--- src/rtl/dmem_arbiter.sv ---
// Data-memory arbiter between the CPU port and a debug/loader port.
// It uses round-robin arbitration, a debug lock with a starvation guard, and tagged one-cycle read return.
module dmem_arbiter #(
  parameter int ADDR_W   = 6,
  parameter int DATA_W   = 16,
  parameter int LOCK_MAX = 8
) (
  input  logic              clk,
  input  logic              rst,
  input  logic              c_req,
  input  logic              c_we,
  input  logic [ADDR_W-1:0] c_addr,
  input  logic [DATA_W-1:0] c_wdata,
  output logic              c_gnt,
  output logic              c_rvalid,
  output logic [DATA_W-1:0] c_rdata,
  input  logic              d_req,
  input  logic              d_we,
  input  logic [ADDR_W-1:0] d_addr,
  input  logic [DATA_W-1:0] d_wdata,
  input  logic              d_lock,
  output logic              d_gnt,
  output logic              d_rvalid,
  output logic [DATA_W-1:0] d_rdata,
  output logic              m_en,
  output logic              m_we,
  output logic [ADDR_W-1:0] m_addr,
  output logic [DATA_W-1:0] m_wdata,
  input  logic [DATA_W-1:0] m_rdata,
  output logic [1:0]        owner
);

  localparam int CNT_W = ($clog2(LOCK_MAX + 1) > 4) ? $clog2(LOCK_MAX + 1) : 4;
  localparam logic [CNT_W-1:0] CNT_MAX = CNT_W'(LOCK_MAX);

  typedef enum logic [1:0] {
    ST_IDLE     = 2'b00,
    ST_CPU_LAST = 2'b01,
    ST_DBG_LAST = 2'b10,
    ST_DBG_LOCK = 2'b11
  } state_t;

  state_t            state_r, state_next_s;
  logic [CNT_W-1:0]  wait_cnt_r, wait_cnt_next_s;
  logic              c_gnt_s, d_gnt_s, starve_s, rd_s;
  logic              pending_r, tag_r;
  logic [DATA_W-1:0] c_rdata_r, d_rdata_r;

  assign starve_s = (wait_cnt_r == CNT_MAX);

  // Grant decision: same-cycle, from requests and the current owner state
  always_comb begin
    c_gnt_s = 1'b0;
    d_gnt_s = 1'b0;
    if (!rst) begin
      case (state_r)
        ST_IDLE, ST_DBG_LAST: begin
          if (c_req) c_gnt_s = 1'b1;
          else       d_gnt_s = d_req;
        end
        ST_CPU_LAST: begin
          if (d_req) d_gnt_s = 1'b1;
          else       c_gnt_s = c_req;
        end
        ST_DBG_LOCK: begin
          // A held lock shuts the CPU out until it has waited LOCK_MAX debug grants.
          if (d_lock && !(c_req && starve_s)) d_gnt_s = d_req;
          else if (c_req)                     c_gnt_s = 1'b1;
          else                                d_gnt_s = d_req;
        end
        default: begin
          c_gnt_s = 1'b0;
          d_gnt_s = 1'b0;
        end
      endcase
    end else begin
      c_gnt_s = 1'b0;
      d_gnt_s = 1'b0;
    end
  end

  // Next owner state and starvation counter
  always_comb begin
    state_next_s    = state_r;
    wait_cnt_next_s = wait_cnt_r;
    if (c_gnt_s) begin
      state_next_s    = ST_CPU_LAST;
      wait_cnt_next_s = '0;
    end else if (d_gnt_s) begin
      if (d_lock) begin
        state_next_s = ST_DBG_LOCK;
        if (state_r == ST_DBG_LOCK && c_req && !starve_s) wait_cnt_next_s = wait_cnt_r + CNT_W'(1);
        else                                              wait_cnt_next_s = wait_cnt_r;
      end else begin
        state_next_s    = ST_DBG_LAST;
        wait_cnt_next_s = '0;
      end
    end else begin
      state_next_s    = state_r;
      wait_cnt_next_s = wait_cnt_r;
    end
  end

  // Owner state and counter registers
  always_ff @(posedge clk) begin
    if (rst) begin
      state_r    <= ST_IDLE;
      wait_cnt_r <= '0;
    end else begin
      state_r    <= state_next_s;
      wait_cnt_r <= wait_cnt_next_s;
    end
  end

  // Memory request mux; everything is zero while no port is granted
  always_comb begin
    m_we    = 1'b0;
    m_addr  = '0;
    m_wdata = '0;
    if (c_gnt_s) begin
      m_we    = c_we;
      m_addr  = c_addr;
      m_wdata = c_wdata;
    end else if (d_gnt_s) begin
      m_we    = d_we;
      m_addr  = d_addr;
      m_wdata = d_wdata;
    end else begin
      m_we    = 1'b0;
      m_addr  = '0;
      m_wdata = '0;
    end
  end

  assign rd_s = (c_gnt_s & ~c_we) | (d_gnt_s & ~d_we);

  // Read-return tracking: tag 0 = CPU, 1 = debug
  always_ff @(posedge clk) begin
    if (rst) begin
      pending_r <= 1'b0;
      tag_r     <= 1'b0;
    end else begin
      pending_r <= rd_s;
      tag_r     <= rd_s ? d_gnt_s : tag_r;
    end
  end

  // The reset gate suppresses a return that was in flight when reset arrived
  assign c_rvalid = pending_r & ~tag_r & ~rst;
  assign d_rvalid = pending_r &  tag_r & ~rst;

  // Last-returned data holders
  always_ff @(posedge clk) begin
    if (rst) begin
      c_rdata_r <= '0;
      d_rdata_r <= '0;
    end else begin
      c_rdata_r <= c_rvalid ? m_rdata : c_rdata_r;
      d_rdata_r <= d_rvalid ? m_rdata : d_rdata_r;
    end
  end

  assign c_rdata = c_rvalid ? m_rdata : c_rdata_r;
  assign d_rdata = d_rvalid ? m_rdata : d_rdata_r;
  assign c_gnt   = c_gnt_s;
  assign d_gnt   = d_gnt_s;
  assign m_en    = c_gnt_s | d_gnt_s;
  assign owner   = state_r;

endmodule

--- config.mk ---
export PLATFORM = ihp-sg13g2
export DESIGN_NAME = dmem_arbiter
export DESIGN_NICKNAME = d
export VERILOG_FILES = /design/src/rtl/dmem_arbiter.sv
export SDC_FILE = /design/constraint.sdc
export NUM_CORES = 1
export LEC_CHECK = 0
export ABC_AREA = 1
export BUFFER_PORTS_ARGS = -buffer_cell sg13g2_buf_1
export CAP_MARGIN = 20
export CORE_MARGIN = 18
export CORE_UTILIZATION = 49
export CTS_BUF_LIST = sg13g2_buf_8
export CTS_CLUSTER_SIZE = 7
export DETAILED_ROUTE_END_ITERATION = 8
export PLACE_DENSITY = 0.84
export SLEW_MARGIN = 15
export SYNTH_ARGS = -nofsm -noshare
export SYNTH_HDL_FRONTEND = slang
export SYNTH_SLANG_ARGS = --single-unit
export TNS_END_PERCENT = 100
--- constraint.sdc ---
create_clock -name clk -period 1.2 [get_ports clk]
set_input_delay 0.06 -clock clk [delete_from_list [all_inputs] [get_ports clk]]
set_output_delay 0.06 -clock clk [all_outputs]
set_load 0.05 [all_outputs]
==> out/metrics.cfg, run 1 <==
[global_routing]
metal4_usage_pct = 0.05767
metal2_usage_pct = 25.14
grt_usage_pct = 9.279
grt_max_degree = 9
gr-total-overflow = 0
grt_busiest_layer = Metal2
grt_pass1_vias = 2524
grt_pass1_wl_um = 16630
antenna_found_initial = 0
globalRoutemetal3Util_pct = 13.36

[timing]
drv_fanout = 0
tightest_slew_ps = 234.6
fmax_mhz = 761.3
hold_viol_final = 0
setup_viol = 30
min_period_ps = 1314
final-max-slew-violation-count = 0
slew_headroom_pct = 90.64
fin_skew_ps = 3.193
fin_hold_ws_ps = 141.2
final.setup.worst_slack_ps = -113.6
rsz0062_at_grt = yes
finalCritPeriodShare_pct = 109.5

[setup_path]
r2r-end = wait_cnt_r[3]
worst_setup_path_end_kind = primary output
cp_top_family = buffers and inverters
worstPathMaxFanout = 7
critPathSlowestCell = dfrbpq_1
start_kind = register
cp_data_required_time_ps = 1140
cp_slowest_stage_delay_ps = 200
arrival_ps = 1250
crit_top_cell = nand2_2
crit_start = wait_cnt_r[3]
r2r_slack_ps = -30
cp_cell_sequence = inv_2 -> nor2_2 -> nand2_2 -> nand2_2 -> nand2_2 -> a21oi_2 -> buf_8 -> buf_16 -> buf_1 -> nand2_2 -> o21ai_1 -> buf_8
critical_path_class = reg2out
reg2reg_depth = 14
r2r-start = wait_cnt_r[3]
worst-path-buf-inv = 5

[finish]
area_growth_syn_to_layout_pct = 69.74
drive_gt1_share_pct = 25.63
nets = 617
num_antenna_cells = 0
final_cell_mix = buf_1 (97), inv_1 (89), buf_8 (73)
final_common_cell = buf_1

[cts]
clk_latency_ps = 170
cts_sinks = 40
tritoncts = done
htree_num_levels = 3
ctsHoldBuffers = 0
root_buffer = buf_8
clk_pin_slew_worst_paths_ps = 30
clockBufferDepth = 2
cts_made_buffers = 9

[die]
coreArea_um2 = 8404
boundaryPins = 129
num_rows = 24
die_h_um = 128.9
nWellTaps = 0
die_w_um = 128.9
start_util_pct = 50.30
die-area_um2 = 16610

[route]
wl_per_cell_um = 23.27
vias = 2773
route.detailed.drc = 0
first_iter_violations = 201
avgViaCountPerCell = 5.005
drt_pass1_iterations = 4
wl_um = 12890
antenna_left = 0

[power_and_ir_drop]
clkPwrFrac_pct = 25.9
switching_share_pct = 23.06
p_int_w = 0.002764
p_seq_share_pct = 51.9
power.switching_w = 0.0008285
peakVddDrop_v = 0.006644
pwr-share-comb_pct = 22.2
power_density_nw_per_um2 = 500.6
leakagePower_nw = 157.8

[outcome]
status = complete, but fails checks
violations = setup timing

[synth]
syn_inst = 336
synth_seq_area_share_pct = 46.35
syn-cell-area_um2 = 4228
ys_types = 20
ys_warn_count = 1
synth-seq-cells = 40
avgSynthCellArea_um2 = 12.58

[worst_hold_path]
whs_path_depth = 4
hold_end = pending_r
worst_hold_path_type = in2reg
worstHoldStart = d_we

[placed_design]
dp_hpwl_um = 9088
post-place-ws_ps = 62.90
io_buffer_count = 128
gp_congestion = 0.6410

[run]
cap_viol_max_count = 0

==> worst max-delay path by stage <==
stage | to | slack (ps) | cells after the start
finish | m_wdata[2] | -110 | 12
floorplan | m_wdata[10] | 30 | 5
CTS | m_addr[2] | -60 | 10
detailed placement | m_wdata[3] | 60 | 9
global placement | m_wdata[10] | 130 | 9
global route | m_wdata[2] | -190 | 12
==> Yosys cell counts <==
cell type / instances / area [µm²]
dfrbpq_1: 40 / 1960
a22oi_1: 1 / 10.85
a21oi_2: 1 / 14.52
nor3_1: 3 / 27.22
o21ai_1: 25 / 226.8
nor2b_2: 1 / 12.70
buf_4: 5 / 72.58
inv_1: 85 / 462.7
buf_1: 3 / 21.77
nor2b_1: 3 / 27.22
nand2_2: 11 / 119.8
buf_2: 4 / 36.29
a21oi_1: 38 / 344.7
nand3_1: 3 / 27.22
inv_2: 2 / 14.52
nor2_1: 72 / 522.5
nor2_2: 3 / 32.66
buf_8: 2 / 47.17
tiehi: 1 / 7.258
nand2_1: 33 / 239.5
==> tightest hold or removal path: stages <==
cell,delay [ps]
buf_1,60
inv_1,40
nand2_1,50
nand2_2,60
==> power by group through the flow <==
| stage | combinational, W | clock (W) | sequential, W |
|---|---|---|---|
| 2_1_floorplan | 0.000348 | 0 | 0.00189 |
| 3_3_place_gp | 0.000675 | 0 | 0.00188 |
| 3_5_place_dp | 0.000690 | 0 | 0.00188 |
| 4_1_cts | 0.000712 | 0.000933 | 0.00186 |
| 5_1_grt | 0.000840 | 0.000992 | 0.00186 |
| 6_report | 0.000796 | 0.000932 | 0.00186 |
==> per-stage QoR <==
stage	area, µm²	cells	utilization (%)	power [W]	setup TNS [ps]
global route	7176	554	85.38	0.003697	-4557
floorplan	4514	375	-	0.002235	0
CTS	6797	538	80.87	0.003507	-678.1
global placement	6407	514	76.23	0.002551	0
finish	7176	554	85.38	0.003592	-1486
detailed placement	6407	514	76.23	0.002567	0
==> area by class of cell <==
type / instances / area [µm²]
flip-flops and latches: 40 / 1969
inverters: 87 / 491.7
repair buffers: 178 / 2462
fillers: 302 / 1228
tie cells: 40 / 290.3
clock inverters: 6 / 32.66
clock buffers: 9 / 212.3
multi-input cells: 194 / 1718
==> timing repair <==
| action | 4_1_cts | 5_1_grt |
|---|---|---|
| gates cloned | 0 | 0 |
| pin swaps | 5 | 11 |
| setup endpoints to repair | 27 | 58 |
| gates resized for setup | 22 | 43 |
| setup buffers | 9 | 16 |
==> per-layer routing <==
metal   routed length (µm)  share of wire, %  vias up
Metal5                  12             0.093        -
Metal3                5111                40      128
Metal4                 778               6.0        2
Metal1                   -                 -     1423
Metal2                6986                54     1220
==> cell families after synthesis <==
| kind of cell | share of synthesized area (%) |
|---|---|
| AND/OR/NAND/NOR | 23.86 |
| buffers and inverters | 15.49 |
| AO/OA/AOI/OAI | 14.12 |
| flip-flops | 46.35 |
| other | 0.1717 |
==> state kept, by name (all words and copies together), names as in the netlist <==
signal / cells
c_rdata_r: 16
d_rdata_r: 16
wait_cnt_r: 4
owner: 2
pending_r: 1
tag_r: 1
Power figures use the tool's default switching activity.
==> run 2: changes to the inputs <==
--- a/config.mk
+++ b/config.mk
@@ -14,6 +14,7 @@
 export CTS_CLUSTER_SIZE = 7
 export DETAILED_ROUTE_END_ITERATION = 8
 export PLACE_DENSITY = 0.84
+export SKIP_CTS_REPAIR_TIMING = 1
 export SLEW_MARGIN = 15
 export SYNTH_ARGS = -nofsm -noshare
 export SYNTH_HDL_FRONTEND = slang
==> run 2 against run 1 <==
Against the previous run: the run still ends with setup timing unresolved; die area is the same; sequential power is essentially flat; via count shrank 5.6%; fmax shrank 2.5%; total power shrank 0.97%; largest power group unchanged; highest routed layer is now Metal4.
==> out/metrics.cfg, run 2 (synthesized netlist as in run 1, its figures left out) <==
[setup_path]
r2r-end = wait_cnt_r[3]
r2r-start = wait_cnt_r[0]
worstPathMaxFanout = 7
crit_start = wait_cnt_r[0]
arrival_ps = 1290
start_kind = register
reg2reg_depth = 12
worst_setup_path_end_kind = primary output
r2r_slack_ps = -30
critical_path_class = reg2out
crit_end = m_wdata[5]
cp_data_required_time_ps = 1140

[timing]
fin_skew_ps = 2.152
rsz0062_at_grt = yes
fmax_mhz = 742.4
setup_viol = 27
hold_viol_final = 0
final-max-slew-violation-count = 0
fin_hold_ws_ps = 138.8
slew_headroom_pct = 90.64
min_period_ps = 1347
fin_setup_tns_ps = -2354
tightest_slew_ps = 234.8
drv_fanout = 0
finalCritPeriodShare_pct = 112.2
final.setup.worst_slack_ps = -146.9

[route]
first_iter_violations = 208
vias = 2617
drt_pass1_iterations = 4
avgViaCountPerCell = 4.793
antenna_left = 0
wl_um = 11710
wl_per_cell_um = 21.44
route.detailed.drc = 0

[die]
coreArea_um2 = 8404
boundaryPins = 129
die_w_um = 128.9
die_h_um = 128.9
num_rows = 24
nWellTaps = 0
die-area_um2 = 16610
start_util_pct = 50.30

[finish]
reg_top3 = c_rdata_r x16, d_rdata_r x16, wait_cnt_r x4
fin_util_pct = 83.68
final_common_cell = buf_1
multi_input_area_um2 = 1680
stdcell_area_um2 = 7033
area_growth_syn_to_layout_pct = 66.35
num_antenna_cells = 0
seq_area_um2 = 1969
nets = 609
fill_cells = 325
final_cell_mix = buf_1 (95), inv_1 (90), nor2_1 (71)
drive_gt1_share_pct = 23.44

[cts]
cts_made_buffers = 9
clockBufferDepth = 2
cts_sinks = 40
root_buffer = buf_8
clk_latency_ps = 170
clk_pin_slew_worst_paths_ps = 30
tritoncts = done
htree_num_levels = 3

[placed_design]
dp_hpwl_um = 9088
gp_congestion = 0.6410
dpl_cell_area_um2 = 6407
io_buffer_count = 128
post-place-ws_ps = 62.90

[power_and_ir_drop]
power_density_nw_per_um2 = 505.9
peakVddDrop_v = 0.003739
leakagePower_nw = 162.7

[worst_hold_path]
worst_hold_path_type = in2reg

[run]
cap_viol_max_count = 0

[global_routing]
grt_max_degree = 9
grt_pass1_vias = 2479
gr-total-overflow = 0
antenna_found_initial = 0
grt_pass1_wl_um = 16010
grt_usage_pct = 8.891

[outcome]
violations = setup timing
status = complete, but fails checks

[run 2: power by group]
part           switching [W]  internal, W
Sequential         0.0000105      0.00185
Clock               0.000355     0.000565
Combinational       0.000439     0.000335
[run 2: worst max-delay path: stages, from the launching register on]
cell,delay [ps]
dfrbpq_2,190
nor2_2,80
nand2_2,70
nand2_2,40
nand2_2,90
a21oi_2,140
buf_8,130
buf_16,80
nand2_2,40
o21ai_1,90
buf_8,140
[run 2: per-stage QoR]
step | instances | power [W]
after global placement | 514 | 0.002551
final | 546 | 0.003557
after detailed placement | 514 | 0.002567
after global routing | 546 | 0.003674
after CTS | 529 | 0.003488
after floorplan | 375 | 0.002235
[run 2: worst min-delay path by stage]
stage / from / slack [ps] / end / depth (start not counted)
after global routing: d_we / 140 / pending_r / 4
after global placement: d_we / 280 / pending_r / 4
after CTS: d_we / 130 / pending_r / 4
final: d_we / 140 / pending_r / 4
after detailed placement: d_we / 280 / pending_r / 4
after floorplan: d_lock / 190 / wait_cnt_r[0] / 2
[run 2: routing by layer]
metal	routed length [µm]	vias to the layer above	track usage [%]	share of wire (%)
Metal1	-	1404	-	-
Metal2	6540	1144	23.59	56
Metal3	4721	69	13.18	40
Metal4	445	0	0.05767	3.8
Metal5	0	-	0	0
[run 2: cell type report]
class	instances	share of cell area, %
clock buffer	9	3.019
clock inverter	6	0.4644
timing repair buffer	170	33.64
multi-input combinational	194	23.89
sequential	40	27.99
inverter	87	6.863
tie	40	4.128
